`config.mk`:
```
export PLATFORM = asap7
export DESIGN_NAME = rook
export DESIGN_NICKNAME = d
export VERILOG_FILES = /design/src/rtl/chess_pkg.sv /design/src/rtl/rook_board_buf.sv /design/src/rtl/rook.sv
export SDC_FILE = /design/constraint.sdc
export NUM_CORES = 1
export LEC_CHECK = 0
export BUFFER_PORTS_ARGS = -buffer_cell BUFx2_ASAP7_75t_R
export CORE_AREA = 1 1 39.8 40
export CORNER = TC
export CTS_CLUSTER_DIAMETER = 10
export DETAILED_ROUTE_END_ITERATION = 8
export DIE_AREA = 0 0 40.8 41
export PLACE_DENSITY = 0.56
export SYNTH_ARGS = -nofsm -noshare
export SYNTH_HDL_FRONTEND = slang
export SYNTH_SLANG_ARGS = --single-unit
```
`constraint.sdc`:
```
# times in ps, capacitances in fF
create_clock -name clk -period 1286 [get_ports clk]
set_clock_uncertainty 20 [all_clocks]
set_input_delay 64.3 -clock clk [delete_from_list [all_inputs] [get_ports clk]]
set_output_delay 64.3 -clock clk [all_outputs]
set_load 1 [all_outputs]
```
`src/rtl/chess_pkg.sv`:
```
// Shared chess types and constants: piece codes, square index, FSM states,
// scan directions and the slave register map.
package chess_pkg;

  typedef logic [5:0]        sq_t;
  typedef logic signed [7:0] piece_t;

  localparam piece_t EMPTY   = 8'sd0;
  localparam piece_t W_PAWN0 = 8'sd1;
  localparam piece_t W_ROOK0 = 8'sd9;
  localparam piece_t W_ROOK1 = 8'sd10;
  localparam piece_t W_KING  = 8'sd48;
  localparam piece_t B_PAWN0 = -8'sd1;
  localparam piece_t B_ROOK0 = -8'sd9;
  localparam piece_t B_ROOK1 = -8'sd10;
  localparam piece_t B_KING  = -8'sd48;

  typedef enum logic [2:0] {
    ST_IDLE, ST_LOAD, ST_FIND, ST_SCAN, ST_EMIT, ST_DONE
  } state_t;

  // DIR_END marks all four rays exhausted
  typedef enum logic [2:0] {
    DIR_N, DIR_S, DIR_E, DIR_W, DIR_END
  } dir_t;

  localparam logic [3:0] REG_CTRL  = 4'd0;
  localparam logic [3:0] REG_SRC   = 4'd1;
  localparam logic [3:0] REG_PIECE = 4'd2;
  localparam logic [3:0] REG_DST   = 4'd3;

  function automatic logic [31:0] sext8(input piece_t p);
    return {{24{p[7]}}, p};
  endfunction

endpackage

```
`src/rtl/rook_board_buf.sv`:
```
// 64-square board copy: one write port filled during LOAD, two asynchronous
// read ports (ray lookup and successor-board streaming).
module rook_board_buf
  import chess_pkg::*;
(
  input  logic   clk,
  input  logic   we,
  input  sq_t    waddr,
  input  piece_t wdata,
  input  sq_t    raddr_a,
  output piece_t rdata_a,
  input  sq_t    raddr_b,
  output piece_t rdata_b
);

  piece_t mem [64];

  always_ff @(posedge clk) begin
    if (we) mem[waddr] <= wdata;
  end

  assign rdata_a = mem[raddr_a];
  assign rdata_b = mem[raddr_b];

endmodule

```
`src/rtl/rook.sv`:
```
// Rook move generator: loads a board over Avalon-MM, writes one successor board
// per pseudo-legal move. ROOK_KING_CAPTURE_BLOCK_EN makes an enemy king a blocker.
module rook
  import chess_pkg::*;
#(
  parameter int MAX_MOVES = 14
)(
  input  logic        clk,
  input  logic        rst_n,
  output logic        slave_waitrequest,
  input  logic [3:0]  slave_address,
  input  logic        slave_read,
  output logic [31:0] slave_readdata,
  input  logic        slave_write,
  input  logic [31:0] slave_writedata,
  input  logic        master_waitrequest,
  output logic [31:0] master_address,
  output logic        master_read,
  input  logic [31:0] master_readdata,
  input  logic        master_readdatavalid,
  output logic        master_write,
  output logic [31:0] master_writedata
);

  localparam int CNT_W = $clog2(MAX_MOVES + 1);

  state_t           state, state_nxt;
  logic [31:0]      src_base, dst_base, piece_word;
  piece_t           piece;
  logic [CNT_W-1:0] count;
  sq_t              ld_idx, find_idx, src_sq, cur_sq, dst_sq, em_idx, nxt_sq;
  dir_t             dir;
  logic             rd_wait, stop_after;
  logic             busy, start, cfg_we, rd_done, find_hit;
  logic             at_edge, sq_empty, sq_opp, sq_capt, scan_fin, scan_emit;
  sq_t              raddr_a;
  piece_t           sq_val, em_board, em_val;
  logic             unused_bits;

  assign piece       = piece_word[7:0];
  assign unused_bits = ^{piece_word[31:8], master_readdata[31:8]};

  // DONE counts as not busy so a stalled count read completes there
  assign busy    = (state == ST_LOAD) || (state == ST_FIND) ||
                   (state == ST_SCAN) || (state == ST_EMIT);
  assign cfg_we  = slave_write && !busy;
  assign start   = cfg_we && (slave_address == REG_CTRL);
  assign rd_done = rd_wait && master_readdatavalid;

  rook_board_buf u_buf (
    .clk     (clk),
    .we      ((state == ST_LOAD) && rd_done),
    .waddr   (ld_idx),
    .wdata   (master_readdata[7:0]),
    .raddr_a (raddr_a),
    .rdata_a (sq_val),
    .raddr_b (em_idx),
    .rdata_b (em_board)
  );

  assign raddr_a  = (state == ST_FIND) ? find_idx : nxt_sq;
  assign find_hit = (state == ST_FIND) && (sq_val == piece);

  // Next square along the current ray; rank/file limits stop file wrap-around
  always_comb begin
    at_edge = 1'b1;
    nxt_sq  = cur_sq;
    unique case (dir)
      DIR_N:   begin at_edge = (cur_sq[5:3] == 3'd7); nxt_sq = cur_sq + 6'd8; end
      DIR_S:   begin at_edge = (cur_sq[5:3] == 3'd0); nxt_sq = cur_sq - 6'd8; end
      DIR_E:   begin at_edge = (cur_sq[2:0] == 3'd7); nxt_sq = cur_sq + 6'd1; end
      DIR_W:   begin at_edge = (cur_sq[2:0] == 3'd0); nxt_sq = cur_sq - 6'd1; end
      default: ;
    endcase
  end

  assign sq_empty = (sq_val == EMPTY);
  assign sq_opp   = !sq_empty && (sq_val[7] != piece[7]);
`ifdef ROOK_KING_CAPTURE_BLOCK_EN
  assign sq_capt  = sq_opp && (sq_val != W_KING) && (sq_val != B_KING);
`else
  assign sq_capt  = sq_opp;
`endif
  assign scan_fin  = (dir == DIR_END) || (int'(count) >= MAX_MOVES);
  assign scan_emit = !scan_fin && !at_edge && (sq_empty || sq_capt);

  assign em_val = (em_idx == src_sq) ? EMPTY :
                  (em_idx == dst_sq) ? piece : em_board;

  always_ff @(posedge clk or negedge rst_n) begin
    if (!rst_n) state <= ST_IDLE;
    else        state <= state_nxt;
  end

  always_comb begin
    state_nxt = state;
    unique case (state)
      ST_IDLE: if (start) state_nxt = ST_LOAD;
      ST_LOAD: if (rd_done && ld_idx == 6'd63) state_nxt = ST_FIND;
      ST_FIND: begin
        if (find_hit)                state_nxt = ST_SCAN;
        else if (find_idx == 6'd63)  state_nxt = ST_DONE;
      end
      ST_SCAN: begin
        if (scan_fin)       state_nxt = ST_DONE;
        else if (scan_emit) state_nxt = ST_EMIT;
      end
      ST_EMIT: if (!master_waitrequest && em_idx == 6'd63) state_nxt = ST_SCAN;
      ST_DONE: state_nxt = start ? ST_LOAD : ST_IDLE;
      default: state_nxt = ST_IDLE;
    endcase
  end

  always_comb begin
    master_read      = 1'b0;
    master_write     = 1'b0;
    master_address   = '0;
    master_writedata = '0;
    unique case (state)
      ST_LOAD: if (!rd_wait) begin
        master_read    = 1'b1;
        master_address = src_base + 32'(ld_idx);
      end
      ST_EMIT: begin
        master_write     = 1'b1;
        master_address   = dst_base + (32'(count) << 6) + 32'(em_idx);
        master_writedata = sext8(em_val);
      end
      default: ;
    endcase
    slave_waitrequest = busy && (slave_write || (slave_read && slave_address == REG_CTRL));
  end

  always_comb begin
    slave_readdata = '0;
    if (slave_read) begin
      unique case (slave_address)
        REG_CTRL:  slave_readdata = 32'(count);
        REG_SRC:   slave_readdata = src_base;
        REG_PIECE: slave_readdata = piece_word;
        REG_DST:   slave_readdata = dst_base;
        default:   slave_readdata = '0;
      endcase
    end
  end

  always_ff @(posedge clk or negedge rst_n) begin
    if (!rst_n) begin
      src_base   <= '0;
      dst_base   <= '0;
      piece_word <= '0;
      count      <= '0;
      ld_idx     <= '0;
      find_idx   <= '0;
      src_sq     <= '0;
      cur_sq     <= '0;
      dst_sq     <= '0;
      em_idx     <= '0;
      dir        <= DIR_N;
      rd_wait    <= 1'b0;
      stop_after <= 1'b0;
    end else begin
      if (cfg_we) begin
        unique case (slave_address)
          REG_SRC:   src_base   <= slave_writedata;
          REG_PIECE: piece_word <= slave_writedata;
          REG_DST:   dst_base   <= slave_writedata;
          default:   ;
        endcase
      end
      unique case (state)
        ST_IDLE, ST_DONE: if (start) begin
          count    <= '0;
          ld_idx   <= '0;
          find_idx <= '0;
          rd_wait  <= 1'b0;
        end
        ST_LOAD: begin
          if (master_read && !master_waitrequest) rd_wait <= 1'b1;
          if (rd_done) begin
            rd_wait <= 1'b0;
            ld_idx  <= ld_idx + 6'd1;
          end
        end
        ST_FIND: begin
          find_idx <= find_idx + 6'd1;
          if (find_hit) begin
            src_sq <= find_idx;
            cur_sq <= find_idx;
            dir    <= DIR_N;
          end
        end
        ST_SCAN: if (!scan_fin) begin
          if (scan_emit) begin
            dst_sq     <= nxt_sq;
            stop_after <= !sq_empty;
            em_idx     <= '0;
          end else begin
            dir    <= dir_t'(dir + 3'd1);
            cur_sq <= src_sq;
          end
        end
        // a capture ends its ray; a quiet move continues from the new square
        ST_EMIT: if (!master_waitrequest) begin
          em_idx <= em_idx + 6'd1;
          if (em_idx == 6'd63) begin
            count <= count + 1'b1;
            if (stop_after) begin
              dir    <= dir_t'(dir + 3'd1);
              cur_sq <= src_sq;
            end else begin
              cur_sq <= dst_sq;
            end
          end
        end
        default: ;
      endcase
    end
  end

endmodule

```
# After elaboration in Yosys (flattened, before gate mapping)
# Memory sizes are Yosys's and may differ from the RTL's.
# Index checks and enable logic that the tools add are counted.
dict set report word_totals {
  register_bits 144
  mem_bits_rw 512
  in_bits 74
  output_inout_bits 99
  elab_cells 168
  n_memories 1
}
dict set report classes {
  addsub 12
  magnitude_cmp 1
  eq_ne 36
  muxes 54
  bitwise 1
  n_reduce_logical 49
}
# memory words word_bits read_ports rd_ports_with_merged_regs write_ports line
set mem_list {}
lappend mem_list {u_buf.mem 64 8 2 0 1 rook_board_buf.sv:16} ;# piece_t mem [64];
# cell count
set op_table {}
lappend op_table {{$pmux W32 S4} 1}
lappend op_table {{$mux W32} 3}
lappend op_table {{$mux W6} 12}
lappend op_table {{$add A32 B6 Y32} 2}
lappend op_table {{$pmux W32 S2} 1}
lappend op_table {{$mux W3} 13}
lappend op_table {{$pmux W6 S2} 3}
lappend op_table {{$add A32 B10 Y32} 1}
lappend op_table {{$add A6 B1 Y6 const B} 4}
lappend op_table {{$pmux W6 S4} 1}
lappend op_table {{$eq A6 B6 Y1 const B} 3}
lappend op_table {{$ne A2 B2 Y1 const B} 9}
lappend op_table {{$pmux W3 S6} 1}
lappend op_table {{$pmux W6 S3} 1}
lappend op_table {{$mux W8} 2}
lappend op_table {{$eq A3 B3 Y1 const B} 5}
lappend op_table {{$logic_and A1 B1 Y1} 13}
lappend op_table {{$eq A3 B2 Y1 const B} 4}
lappend op_table {{$eq A6 B6 Y1} 2}
lappend op_table {{$logic_not A3 Y1} 4}
lappend op_table {{$mux W4} 3}
lappend op_table {{$reduce_and A2 Y1} 5}
lappend op_table {{$mux W1} 9}
lappend op_table {{$pmux W3 S3} 1}
lappend op_table {{other kinds (30)} 50}

# Logic depth before layout (Yosys ltp)
# Gate-level depths: netlist (run 1).
# An unclocked memory read counts as a cell.
dict set report logic_depth {
  ltp_word 12
  ltp_mapped 21
  mapped_depth_nobuf 16
}

# By module
# From an unflattened synthesis (run 1), not the netlist that was laid out.
dict set report hier_totals {
  cells_unflattened 4658
  hier_area_um2 573.154
}
# module instances cells_each area_per_inst_um2 seq_area_each_um2
set by_module_without_submodules {}
lappend by_module_without_submodules {rook_board_buf 1 3514 419.904 149.299}
lappend by_module_without_submodules {rook 1 1144 153.250 54.588}

# Worst setup path before layout (run 1)
# Ideal clock, no wire load.
dict set report synth_timing {
  kind {register -> output}
  startpoint {register em_idx[0]}
  endpoint {output port master_address[31]}
  arrival_ps 694.4
  required_time_ps 1201.7
  slack_ps 507.3
  path_stages_with_launch 21
  path_buffers 5
  path_cell_list {DFFASRHQNx1 -> BUFx2 -> BUFx2 -> BUFx2 -> BUFx2 -> BUFx2 -> OR2x2 -> FAx1 -> INVx1 -> MAJx2 -> MAJx2 -> OAI21x1 -> AO31x2 -> AO31x2 -> NAND3x1 -> OR4x1 -> OR2x2 -> OR5x1 -> OR3x1 -> XOR2x2 -> AO32x1}
}
dict set report synth_via {
  elab_chain_len 2
}
# item line
set synth_lines {}
lappend synth_lines {{start, declared} rook.sv:31} ;# sq_t ld_idx, find_idx, src_sq, cur_sq, dst_sq, em_idx, nxt_sq;
lappend synth_lines {{start signal, assigned} rook.sv:205} ;# em_idx <= em_idx + 6'd1;
lappend synth_lines {{$add A32 B6 Y32} rook.sv:126} ;# master_address = dst_base + (32'(count) << 6) + 32'(em_idx);
lappend synth_lines {{$pmux W32 S2} rook.sv:119} ;# unique case (state)
lappend synth_lines {{end, declared} rook.sv:17} ;# output logic [31:0] master_address,
# Every way passes these cells.

# Final worst setup path (run 1)
dict set report layout_timing {
  startpoint {register dir[0]}
  endpoint {register dir[2]}
}
dict set report layout_via {
  elab_chain_len 11
  word_cells_on_any_way 32
  cone_classes {1 x add/sub; 9 x eq/ne; 9 x mux; 12 x reduce/logical; 1 x memory}
}
# item line
set layout_lines {}
lappend layout_lines {{start, declared} rook.sv:32} ;# dir_t dir;
lappend layout_lines {{start signal, assigned} rook.sv:199} ;# dir <= dir_t'(dir + 3'd1);
lappend layout_lines {{start signal, assigned} rook.sv:209} ;# dir <= dir_t'(dir + 3'd1);
lappend layout_lines {{$eq A3 B2 Y1, or another cell as far along} rook.sv:68} ;# unique case (dir)
lappend layout_lines {{$pmux W6 S4} rook.sv:68}
lappend layout_lines {{$mux W6} rook.sv:61} ;# assign raddr_a = (state == ST_FIND) ? find_idx : nxt_sq;
lappend layout_lines {{$mem_v2 Z64 W8} --}
lappend layout_lines {{$logic_not A8 Y1} rook.sv:77} ;# assign sq_empty = (sq_val == EMPTY);
lappend layout_lines {{$logic_not A1 Y1} rook.sv:78} ;# assign sq_opp = !sq_empty && (sq_val[7] != piece[7]);
lappend layout_lines {{$logic_and A1 B1 Y1} rook.sv:78}
lappend layout_lines {{$logic_or A1 B1 Y1} rook.sv:85} ;# assign scan_emit = !scan_fin && !at_edge && (sq_empty || sq_capt);
lappend layout_lines {{$logic_and A1 B1 Y1} rook.sv:85}
lappend layout_lines {{$ne A2 B2 Y1 (no source line)} --}
lappend layout_lines {{$reduce_and A7 Y1 (no source line)} --}
# Several ways; a longest one is shown, not always the timed one. The select of a mux whose other input is x is not followed.
# A chain may end at the register's enable or synchronous reset.

==> summary.txt, run 1 <==
Run status
  • Run status: complete, but fails checks
  • Violated checks: max-slew violations

Clocking
  • Bufs on Longest Clock Path: 3
  • Source-to-sink clock delay at the later pin of the worst-skew pair: around 110 ps
  • Number of H-tree levels: 2
  • Clock Pin Slew Worst Setup and Hold Paths: 16 ps
  • TritonCTS clock tree: built
  • Buffer cell driving the clock tree root: BUFx8_ASAP7_75t_R
  • Number of clock sinks seen by CTS: 656
  • CTS buffer count: 47

Setup path
  • Critical path buffers and inverters: 3
  • Endpoint arrival time on the critical path: 1093 ps
  • Cell breakdown of the critical path: NOR2x1 > AND2x2 > FAx1 > INVx1 > OR3x1 > BUFx3 > AO31x2 > BUFx6f > OA21x2 > AO32x1 > AO22x1 > AOI221x1 > AO32x1 > OR5x1 > OR5x1 > OA31x2 > NOR2x1 > AO22x1
  • Critical path startpoint category: flop
  • Highest fanout seen on the critical path: 33
  • CP delay by family, top: compound AO/OA/AOI/OAI gates
  • CP Class: flop to flop
  • Required time of the critical path: 1347 ps
  • Slowest cell on the critical path: AO31x2_ASAP7_75t_R
  • Worst Setup End Kind: flop
  • Peak per-stage delay on the critical path: 112 ps

Place
  • Placed standard-cell area: 609.4 um^2
  • Number of I/O port buffers: 148
  • Half-perimeter wire length after placement: roughly 12000 um
  • Placement-stage worst setup slack: around 300 ps
  • Total placed cells including tap cells: 5256
  • RePlAce Congestion: 0.6092

Timing
  • Final-layout worst hold slack: 5.660 ps
  • Measured slew at the worst slew-check pin: between 300 and 400 ps
  • Number of slew-limit violations in the final report: 32
  • Final clock period utilization by the worst path: 0.8023
  • Max Clock Freq: a little under 1000 MHz
  • Hold Violations, Final: 0
  • Max-slew headroom at the worst pin: -0.04020
  • RSZ-0062 raised after global routing: false
  • Post-layout minimum cycle time: ~1000 ps
  • Worst Setup Slack, final: 254.3 ps
  • Finish-stage setup viols: 0
  • Setup Total Neg Slack: 0 ps

GRT
  • Total track usage: 0.1270
  • Vias in the first global route: approximately 40000
  • First-pass GRT wire length: around 26000 um
  • Maximum number of pins on one net before global-route repair: 151
  • GR Overflow Total: 0

Synth
  • Post-synth cell types: 45
  • Share of synthesized registers carrying an async set or reset: 0.2195
  • Synth area leader: DFFHQNx1_ASAP7_75t_R
  • Area contributors post-synth: DFFHQNx1_ASAP7_75t_R, AO21x1_ASAP7_75t_R, DFFASRHQNx1_ASAP7_75t_R, OA21x2_ASAP7_75t_R, NAND2x1_ASAP7_75t_R
  • Seq cells post-synth: 656
  • Ranking of synthesized cells by instance count: AO21x1_ASAP7_75t_R, NAND2x1_ASAP7_75t_R, OA21x2_ASAP7_75t_R
  • Average size of a mapped cell: 0.1213 um^2
  • Proportion of synthesized chip area in sequential cells: 0.3334
  • Post-synth design cell area: approximately 610 um^2
  • Synth warn: 1
  • Synth top area share: 0.2442
  • Number of instances in the synthesized netlist: 5042
  • Most used standard cell by instance count after synthesis: AO21x1_ASAP7_75t_R
  • Flip-flop cell with the highest count after synthesis: DFFHQNx1_ASAP7_75t_R

Job
  • Maximum Capacitance Violations: 0

Floorplan
  • Core box area: 1507 um^2
  • Number of rows created at floorplan: 144
  • Starting density of the core: 0.4056
  • Floorplan die area: 1673 um^2
  • Vertical extent of the die: 41 um
  • Die width: approximately 40 um
  • Ports: between 150 and 200

Drt
  • Drt via density: between 8 and 9
  • Antenna-violating nets left: 0
  • Residual DRC: 0
  • DRC violation total after the first TritonRoute iteration: 1178
  • Total length of routed wires: 18420 um
  • DRT Pass-1 Iters: 4
  • Detailed-route via count: 48641
  • Average detailed-routed wire length per instance: 3.354 um

Power and ir drop
  • Sw frac: 0.4308
  • Sw power: 1.788 mW
  • Worst IR Drop VDD: 3755 uV
  • Static leakage: ~590 nW
  • Pwr Total: 4.151 mW
  • Cell-internal power: 2.362 mW
  • Sequential Power Share: 0.263
  • Clk network pwr share: 0.133
  • P per Cell Area: 6465 nW/um^2
  • Proportion of power drawn by combinational gates: 0.604

Final layout
  • Antenna cells: 0
  • FILL cells: 7689
  • Area used by sequential logic in the layout: 203.9 um^2
  • Number of non-filler instances in the completed layout: 5492
  • Share of final-layout standard cells stronger than drive strength 1: 0.3253
  • Final instance area: approximately 640 um^2
  • Area added between synthesis and finish: 5.002%
  • Core utilization of the finished layout: 0.4259
  • Total Nets Final: 5172
  • Area of the multi-input gates: 357.9 um^2

Worst hold path
  • Worst Hold Class: primary input to flop
power by group through the flow:
stage	Combinational (mW)	Clock (mW)	Sequential [mW]
global placement	2.42	0	1.11
detailed placement	2.43	0	1.11
finish	2.51	0.554	1.09
global route	2.58	0.577	1.10
CTS	2.46	0.557	1.09
floorplan	2.10	0	1.04
layout make-up:
class	instances	area share
clock buffer	70	0.02857
clock inverter	16	0.004519
tap	361	0.01639
inverter	296	0.02028
timing repair buffer	363	0.04555
sequential	656	0.3175
multi-input combinational	3586	0.5573
tie	144	0.009810
path summary, 6_finish.rpt:
path,from,endpoint,slack (ps),cells past startpoint
setup / recovery,dir[0],dir[2],254,18
hold / removal,master_readdata[0],u_buf.mem[36][0],6,2
setup reg to reg,dir[0],dir[2],254,18
hold reg to reg,u_buf.mem[21][4],u_buf.mem[21][4],37,1
max in group asynchronous,rst_n,dst_sq[2],1149,5
min in group asynchronous,rst_n,piece_word[19],13,5
cell families (layout without fill, tap and decap cells):
kind of cell	Yosys count	in the layout	synth area share
DFF	656	656	0.3334
AOI/OAI and AO/OA	1863	1863	0.3258
buffers and inverters	799	745	0.08128
adders and majority gates	15	15	0.003696
other	1	144	0.00007153
xor gates and xnor gates	61	61	0.01600
and+or+nand+nor	1647	1647	0.2397
layout by cell type (no fill, tap or decap), types with 8 or more instances in the layout:
cell | netlist | layout
AOI21x1_ASAP7_75t_R | 58 | 58
DFFHQNx1_ASAP7_75t_R | 512 | 512
OA211x2_ASAP7_75t_R | 286 | 286
OA31x2_ASAP7_75t_R | 16 | 16
BUFx16f_ASAP7_75t_R | 0 | 44
OA21x2_ASAP7_75t_R | 515 | 515
OR2x2_ASAP7_75t_R | 60 | 60
OR4x1_ASAP7_75t_R | 47 | 47
BUFx2_ASAP7_75t_R | 498 | 301
AO22x1_ASAP7_75t_R | 19 | 19
XNOR2x2_ASAP7_75t_R | 23 | 23
AOI211x1_ASAP7_75t_R | 14 | 14
AO32x1_ASAP7_75t_R | 61 | 61
AO31x2_ASAP7_75t_R | 9 | 9
NOR2x1_ASAP7_75t_R | 371 | 371
INVx1_ASAP7_75t_R | 295 | 292
XOR2x2_ASAP7_75t_R | 38 | 38
AND3x1_ASAP7_75t_R | 110 | 110
BUFx3_ASAP7_75t_R | 5 | 45
TIEHIx1_ASAP7_75t_R | 1 | 144
OR3x1_ASAP7_75t_R | 190 | 190
AO221x1_ASAP7_75t_R | 43 | 43
OAI21x1_ASAP7_75t_R | 69 | 69
BUFx10_ASAP7_75t_R | 0 | 8
BUFx6f_ASAP7_75t_R | 0 | 18
AND2x2_ASAP7_75t_R | 226 | 226
AND5x1_ASAP7_75t_R | 9 | 9
NAND2x1_ASAP7_75t_R | 572 | 572
AND4x1_ASAP7_75t_R | 43 | 43
OAI22x1_ASAP7_75t_R | 39 | 39
OR5x1_ASAP7_75t_R | 10 | 10
AO21x1_ASAP7_75t_R | 685 | 685
DFFASRHQNx1_ASAP7_75t_R | 144 | 144
AOI221x1_ASAP7_75t_R | 10 | 10
AOI22x1_ASAP7_75t_R | 8 | 8
MAJx2_ASAP7_75t_R | 11 | 11
what timing repair did:
action                                 CTS  global route
hold buffers                           149             0
endpoints found under the hold margin  205             0
setup buffers                            0             0
worst reg2reg max path, delay by kind of cell (launching register included):
| family | cells | stage delay [ps] |
|---|---|---|
| adder cells (fa/ha/maj) | 1 | 91 |
| buffers and inverters | 3 | 137 |
| flip-flops | 1 | 106 |
| AND/OR/NAND/NOR | 6 | 252 |
| AO/OA/AOI/OAI | 8 | 406 |
state kept, by name (all words and copies together), names as in the netlist:
| name | cells |
|---|---|
| u_buf.mem | 512 |
| dst_base | 32 |
| piece_word | 32 |
| src_base | 32 |
| cur_sq | 6 |
| dst_sq | 6 |
| em_idx | 6 |
| find_idx | 6 |
| ld_idx | 6 |
| src_sq | 6 |
| count | 4 |
| dir | 3 |
| state | 3 |
| rd_wait | 1 |
| stop_after | 1 |
routing by layer:
layer  vias to the layer above  share of wire  global-route usage  routed length, um
M6                           2        0.00022           0.0001112                  4
M5                           7          0.020             0.01868                376
M3                        3256           0.47              0.2505               8618
M2                       27686           0.40              0.3168               7358
M1                       17413              -                   -                  -
M7                           -        0.00027           0.0002990                  5
M4                         277           0.11             0.03242               2057
(Power assumes the default switching activity.)
==> run 2, diff against run 1 <==
- clock period: 1286 -> 970 ps (I/O delays scaled with it)
==> run 2 against run 1 <==
  * The run now ends clean
  * Combinational power grew 34%
  * Sequential power grew 32%
  * Register-to-register slack lost 190 ps
  * Clock power grew 35%
  * Critical path depth shrank 4
  * First-iteration DRC count grew 8.1%
  * Count of clock-buffer cells in the layout shrank 4
  * Sequential cell count is the same
  * Worst hold slack gained 2.7 ps
  * Via count grew 0.95%
  * Global-route usage grew 0.26 points
  * Critical path type unchanged
==> summary.txt, run 2 (synthesized netlist as in run 1, its figures left out) <==
Power and ir drop
  • P per Cell Area: 8566 nW/um^2 (was 6465 nW/um^2)
  • Static leakage: 598.5 nW (was 592.0 nW)
  • Pwr Total: 5.549 mW (was 4.151 mW)
  • Worst IR Drop VDD: 3613 uV (was 3755 uV)

Final layout
  • Max reg flops: 512 (unchanged)
  • Most frequent cells in the layout: AO21x1_ASAP7_75t_R, NAND2x1_ASAP7_75t_R, OA21x2_ASAP7_75t_R (unchanged)
  • Number of non-filler instances in the completed layout: 5563 (was 5492)
  • Most frequent standard cell in the layout excluding fill and tap cells: AO21x1_ASAP7_75t_R (unchanged)
  • Core utilization of the finished layout: 0.4297 (was 0.4259)
  • Final instance area: 647.7 um^2 (was 642.1 um^2)
  • Total Nets Final: 5243 (was 5172)
  • Most flop-heavy register: u_buf.mem (unchanged)
  • Share of final-layout standard cells stronger than drive strength 1: 0.3345 (was 0.3253)
  • Area added between synthesis and finish: 5.930% (was 5.002%)
  • Antenna cells: 0 (unchanged)

Setup path
  • Peak per-stage delay on the critical path: 103 ps (was 112 ps)
  • Worst Setup End Kind: flop (unchanged)
  • Setup slack on the worst flop-to-flop path: 66 ps (was 254 ps)
  • Endpoint arrival time on the critical path: 965 ps (was 1093 ps)
  • Cell breakdown of the critical path: INVx1 > OR3x1 > AO31x2 > BUFx10 > OR2x2 > AO32x1 > AO21x1 > AOI221x1 > AO32x1 > OR5x1 > OR5x1 > OA31x2 > NOR2x1 > AO22x1 (was NOR2x1 > AND2x2 > FAx1 > INVx1 > OR3x1 > BUFx3 > AO31x2 > BUFx6f > OA21x2 > AO32x1 > AO22x1 > AOI221x1 > AO32x1 > OR5x1 > OR5x1 > OA31x2 > NOR2x1 > AO22x1)
  • Worst R2R Start: state[0] (was dir[0])
  • CP delay by family, top: compound AO/OA/AOI/OAI gates (unchanged)
  • Capture point of the worst reg-to-reg path: dir[2] (unchanged)
  • CP Class: flop to flop (unchanged)
  • Required time of the critical path: 1031 ps (was 1347 ps)
  • Number of cell instances on the worst register-to-register path: 14 (was 18)
  • Critical path startpoint category: flop (unchanged)
  • Highest fanout seen on the critical path: 79 (was 33)
  • Critical path buffers and inverters: 2 (was 3)
  • Slowest cell on the critical path: DFFASRHQNx1_ASAP7_75t_R (was AO31x2_ASAP7_75t_R)

GRT
  • First-pass GRT wire length: 26410 um (was 25900 um)
  • GR Layer Usage M4: 0.03353 (was 0.03242)
  • Most utilized layer in the global route result: M2 (unchanged)
  • Routing usage on M2: 0.3230 (was 0.3168)
  • GR Util M3: 0.2583 (was 0.2505)
  • Total track usage: 0.1296 (was 0.1270)
  • Maximum number of pins on one net before global-route repair: 91 (was 151)
  • GR Overflow Total: 0 (unchanged)
  • Vias in the first global route: 40713 (was 40055)

Floorplan
  • Vertical extent of the die: 41 um (unchanged)
  • Ports: 173 (unchanged)
  • Die width: 40.80 um (unchanged)
  • Floorplan die area: 1673 um^2 (unchanged)
  • Number of rows created at floorplan: 144 (unchanged)
  • Core box area: 1507 um^2 (unchanged)
  • Starting density of the core: 0.4056 (unchanged)

Timing
  • RSZ-0062 raised after global routing: false (unchanged)
  • Max Clock Freq: 1106 MHz (was 969.3 MHz)
  • Measured slew at the worst slew-check pin: 312.9 ps (was 332.9 ps)
  • Worst Setup Slack, final: 66.18 ps (was 254.3 ps)
  • Number of slew-limit violations in the final report: 0 (was 32)
  • Hold Violations, Final: 0 (unchanged)
  • Post-layout minimum cycle time: 903.8 ps (was 1032 ps)
  • Finish-stage setup viols: 0 (unchanged)
  • Max-slew headroom at the worst pin: 0.02206 (was -0.04020)
  • Final clock period utilization by the worst path: 0.9318 (was 0.8023)
  • Setup Total Neg Slack: 0 ps (unchanged)
  • Final-layout worst hold slack: 8.357 ps (was 5.660 ps)

Drt
  • Detailed-route via count: 49105 (was 48641)
  • Antenna-violating nets left: 0 (unchanged)
  • Total length of routed wires: 18800 um (was 18420 um)
  • DRC violation total after the first TritonRoute iteration: 1273 (was 1178)
  • Residual DRC: 0 (unchanged)
  • DRT Pass-1 Iters: 4 (unchanged)
  • Drt via density: 8.827 (was 8.857)
  • Average detailed-routed wire length per instance: 3.379 um (was 3.354 um)

Worst hold path
  • WHS Path Cells: 3 (was 2)
  • Worst Hold Class: primary input to flop (unchanged)
  • Worst-case hold path end point: u_buf.mem[9][3] (was u_buf.mem[36][0])
  • Hold Path Origin: master_readdata[3] (was master_readdata[0])

Place
  • Total placed cells including tap cells: 5287 (was 5256)
  • Placed standard-cell area: 612.3 um^2 (was 609.4 um^2)
  • RePlAce Congestion: 0.5985 (was 0.6092)
  • Half-perimeter wire length after placement: 11860 um (was 11520 um)
  • Placement-stage worst setup slack: 109.6 ps (was 295.6 ps)
  • Number of I/O port buffers: 148 (unchanged)

Clocking
  • Clock Pin Slew Worst Setup and Hold Paths: 17 ps (was 16 ps)
  • Source-to-sink clock delay at the later pin of the worst-skew pair: 109 ps (was 108 ps)
  • Number of H-tree levels: 2 (unchanged)
  • CTS buffer count: 46 (was 47)
  • Bufs on Longest Clock Path: 3 (unchanged)
  • Buffer cell driving the clock tree root: BUFx8_ASAP7_75t_R (unchanged)
  • TritonCTS clock tree: built (unchanged)
  • Number of clock sinks seen by CTS: 656 (unchanged)

Run status
  • Run status: complete, no violations (was complete, but fails checks)

Job
  • Maximum Capacitance Violations: 0 (unchanged)
==> run 2: changes by cell type in the layout (fill, tap and decap cells not counted), moves of 3 or more <==
cell / delta
BUFx2_ASAP7_75t_R: +40
BUFx3_ASAP7_75t_R: +28
BUFx6f_ASAP7_75t_R: +3
INVx8_ASAP7_75t_R: +3
==> run 2: per-layer routing <==
layer	routed length, um	up-vias
M1	-	17555
M2	7589	28067
M3	8842	3269
M4	2041	214
M5	321	0
M6	0	0
M7	0	-
==> run 2: power by group <==
part / switching, mW / total, mW / leakage, nW / internal, mW
sequential: 0.275 / 1.44 / 136 / 1.16
combinational: 1.77 / 3.37 / 431 / 1.59
clock: 0.337 / 0.748 / 31.4 / 0.411
total: 2.39 / 5.55 / 599 / 3.16
==> run 2: tightest hold or removal path, cell delays in order <==
cell,delay (ps)
BUFx2_ASAP7_75t_R,15
BUFx2_ASAP7_75t_R,38
AO21x1_ASAP7_75t_R,39
==> run 2: repair_timing <==
item / 4_1_cts / 5_1_grt
endpoints found under the hold margin: 309 / 10
setup endpoints to repair: 0 / 0
setup buffers: 0 / 0
hold buffers: 190 / 1
==> run 2: area by class of cell <==
class                           count  area, um^2
Tap cell                          361       10.53
Sequential cell                   656       203.9
Inverter                          296       13.02
Timing Repair Buffer              435       34.70
Tie cell                          144       6.299
Fill cell                        7669       859.7
Clock inverter                     19       3.120
Multi-Input combinational cell   3586       357.9
Clock buffer                       66       18.34
==> run 2: how the worst max path moves through the flow <==
stage	startpoint	to	slack [ps]	cells after the start
after detailed placement	state[0]	dir[2]	110	14
after CTS	ld_idx[0]	master_address[31]	95	14
after global placement	state[0]	dir[2]	115	14
after global routing	cur_sq[0]	dir[2]	62	17
after floorplan	em_idx[0]	master_address[31]	207	20
final	state[0]	dir[2]	66	14
==> run 3, diff against run 2 <==
- clock period: 970 -> 880 ps (I/O delays scaled with it)
==> run 3 against run 2 <==
  * Combinational power is 10% higher
  * Count of clock-buffer cells in the layout decreased by 2
  * Routed wire length decreased by 1.0%
  * First-iteration DRC count fell by 8.2%
  * Clock power up 3.3%
  * Register-to-register slack worse by 52 ps
==> summary.txt, run 3 (synthesized netlist as in run 1, its figures left out) <==
Clocking
  • TritonCTS clock tree: built (unchanged)
  • Buffer cell driving the clock tree root: BUFx8_ASAP7_75t_R (unchanged)
  • Clock Pin Slew Worst Setup and Hold Paths: 16 ps (was 17 ps)
  • CTS buffer count: 45 (was 46)
  • Post-CTS Setup Inserts: 0 (unchanged)
  • Bufs on Longest Clock Path: 3 (unchanged)
  • Source-to-sink clock delay at the later pin of the worst-skew pair: 107 ps (was 109 ps)
  • Number of H-tree levels: 2 (unchanged)
  • Number of clock sinks seen by CTS: 656 (unchanged)

GRT
  • Total track usage: 0.1282 (was 0.1296)
  • Vias in the first global route: 40543 (was 40713)
  • Maximum number of pins on one net before global-route repair: 116 (was 91)
  • First-pass GRT wire length: 26110 um (was 26410 um)
  • GR Overflow Total: 0 (unchanged)

Timing
  • Hold Violations, Final: 0 (unchanged)
  • RSZ-0062 raised after global routing: false (unchanged)
  • Max Clock Freq: 1156 MHz (was 1106 MHz)
  • Measured slew at the worst slew-check pin: 275.6 ps (was 312.9 ps)
  • Setup Total Neg Slack: 0 ps (unchanged)
  • Finish-stage setup viols: 0 (unchanged)
  • Number of slew-limit violations in the final report: 0 (unchanged)
  • Max-slew headroom at the worst pin: 0.1388 (was 0.02206)
  • Post-layout minimum cycle time: 865.3 ps (was 903.8 ps)
  • Final clock period utilization by the worst path: 0.9833 (was 0.9318)

Final layout
  • Area added between synthesis and finish: 6.297% (was 5.930%)
  • Core utilization of the finished layout: 0.4312 (was 0.4297)
  • FILL cells: 7631 (was 7669)
  • Most frequent cells in the layout: AO21x1_ASAP7_75t_R, NAND2x1_ASAP7_75t_R, OA21x2_ASAP7_75t_R (unchanged)
  • Share of final-layout standard cells stronger than drive strength 1: 0.3378 (was 0.3345)
  • Max reg flops: 512 (unchanged)
  • Most frequent standard cell in the layout excluding fill and tap cells: AO21x1_ASAP7_75t_R (unchanged)
  • Most flop-heavy register: u_buf.mem (unchanged)
  • Total Nets Final: 5275 (was 5243)
  • Final instance area: 650.0 um^2 (was 647.7 um^2)
  • Antenna cells: 0 (unchanged)

Drt
  • Detailed-route via count: 49029 (was 49105)
  • Total length of routed wires: 18610 um (was 18800 um)
  • Residual DRC: 0 (unchanged)
  • Average detailed-routed wire length per instance: 3.329 um (was 3.379 um)
  • Antenna-violating nets left: 0 (unchanged)
  • DRT Pass-1 Iters: 4 (unchanged)
  • Drt via density: 8.772 (was 8.827)
  • DRC violation total after the first TritonRoute iteration: 1169 (was 1273)

Setup path
  • Worst Setup End Kind: flop (unchanged)
  • Critical path startpoint category: flop (unchanged)
  • Endpoint arrival time on the critical path: 931 ps (was 965 ps)
  • CP Class: flop to flop (unchanged)
  • Highest fanout seen on the critical path: 37 (was 79)
  • Required time of the critical path: 946 ps (was 1031 ps)

Place
  • Half-perimeter wire length after placement: 11810 um (was 11860 um)
  • RePlAce Congestion: 0.6173 (was 0.5985)
  • Number of I/O port buffers: 148 (unchanged)
  • Placed standard-cell area: 613.0 um^2 (was 612.3 um^2)

Job
  • Maximum Capacitance Violations: 0 (unchanged)

Floorplan
  • Number of rows created at floorplan: 144 (unchanged)
  • Core box area: 1507 um^2 (unchanged)
  • Die width: 40.80 um (unchanged)
  • Vertical extent of the die: 41 um (unchanged)
  • Ports: 173 (unchanged)
  • Floorplan die area: 1673 um^2 (unchanged)
  • Starting density of the core: 0.4056 (unchanged)

Worst hold path
  • Worst Hold Class: primary input to flop (unchanged)

Power and ir drop
  • Sw frac: 0.4313 (was 0.4300)
  • Clk network pwr share: 0.127 (was 0.135)
  • Worst IR Drop VDD: 5391 uV (was 3613 uV)
  • P per Cell Area: 9331 nW/um^2 (was 8566 nW/um^2)
  • Sequential Power Share: 0.259 (about the same)
  • Static leakage: 602.2 nW (was 598.5 nW)
  • Proportion of power drawn by combinational gates: 0.613 (was 0.607)
  • Cell-internal power: 3.449 mW (was 3.162 mW)
  • Sw power: 2.616 mW (was 2.386 mW)

Run status
  • Run status: complete, no violations (unchanged)
## run 3: cell types whose count changed in the layout (fill, tap and decap cells not counted), moves of 2 or more
cell                before  now
BUFx6f_ASAP7_75t_R      21   16
BUFx10_ASAP7_75t_R       6   11
INVx4_ASAP7_75t_R        0    2
BUFx3_ASAP7_75t_R       73   78
INVx6_ASAP7_75t_R        3    0
INVx8_ASAP7_75t_R        3    0
INVx3_ASAP7_75t_R        4    2
BUFx2_ASAP7_75t_R      341  368
## run 3: area by class of cell
| class | instances | area (um^2) | area share |
|---|---|---|---|
| multi-input cells | 3586 | 357.9 | 0.5505 |
| flip-flops and latches | 656 | 203.9 | 0.3137 |
| repair buffers | 468 | 38.20 | 0.05877 |
| clock buffers | 64 | 16.90 | 0.02600 |
| inverters | 296 | 13.02 | 0.02003 |
| well taps | 361 | 10.53 | 0.01620 |
| tie cells | 144 | 6.299 | 0.009690 |
| clock inverters | 14 | 3.310 | 0.005092 |
## run 3: final timing paths
check	from	to	slack (ps)	cells after the start
max	dir[0]	dir[2]	15	16
min	master_readdata[3]	u_buf.mem[8][3]	9	3
max reg2reg	dir[0]	dir[2]	15	16
min reg2reg	u_buf.mem[21][5]	u_buf.mem[21][5]	37	1
max in group asynchronous	rst_n	src_sq[5]	732	7
min in group asynchronous	rst_n	piece_word[18]	26	7
## run 3: worst max-delay path, cell delays in order, from the launching register on
cell	delay, ps
DFFASRHQNx1_ASAP7_75t_R	65
NOR2x1_ASAP7_75t_R	30
AND2x2_ASAP7_75t_R	31
FAx1_ASAP7_75t_R	77
AND3x1_ASAP7_75t_R	39
BUFx3_ASAP7_75t_R	37
OA31x2_ASAP7_75t_R	43
BUFx3_ASAP7_75t_R	48
AO32x1_ASAP7_75t_R	49
AO21x1_ASAP7_75t_R	27
AOI221x1_ASAP7_75t_R	54
AO32x1_ASAP7_75t_R	52
OR5x1_ASAP7_75t_R	48
OR5x1_ASAP7_75t_R	41
OA31x2_ASAP7_75t_R	47
NOR2x1_ASAP7_75t_R	52
AO22x1_ASAP7_75t_R	37
## run 3: metrics by stage
stage	setup WS [ps]	std cells	total power, mW	hold slack (ps)
finish	14.67	5589	6.065	9.153
global placement	44.97	5292	5.194	35.79
floorplan	121.6	5185	4.593	2.837
global route	10.67	5589	6.214	2.033
CTS	37.80	5586	6.000	0.1781
detailed placement	42.66	5292	5.203	36.42
## run 3: routing by layer
| layer | GRT usage | vias to the layer above | routed length, um | share of wire |
|---|---|---|---|---|
| M1 | - | 17613 | - | - |
| M2 | 0.3178 | 27882 | 7444 | 0.40 |
| M3 | 0.2549 | 3265 | 8723 | 0.47 |
| M4 | 0.03237 | 261 | 2057 | 0.11 |
| M5 | 0.01873 | 6 | 373 | 0.020 |
| M6 | 0 | 2 | 1 | 0.000054 |
| M7 | 0.0003654 | - | 5 | 0.00027 |
## run 3: repair_timing
item / 4_1_cts / 5_1_grt
hold buffers: 216 / 1
setup endpoints to repair: 0 / 0
hold endpoints to repair: 329 / 1
## run 3: power groups by stage
stage	Sequential (mW)	Clock (mW)	Combinational, mW
global route	1.59	0.805	3.82
floorplan	1.52	0	3.07
global placement	1.60	0	3.60
detailed placement	1.60	0	3.61
finish	1.57	0.773	3.72
CTS	1.57	0.777	3.65
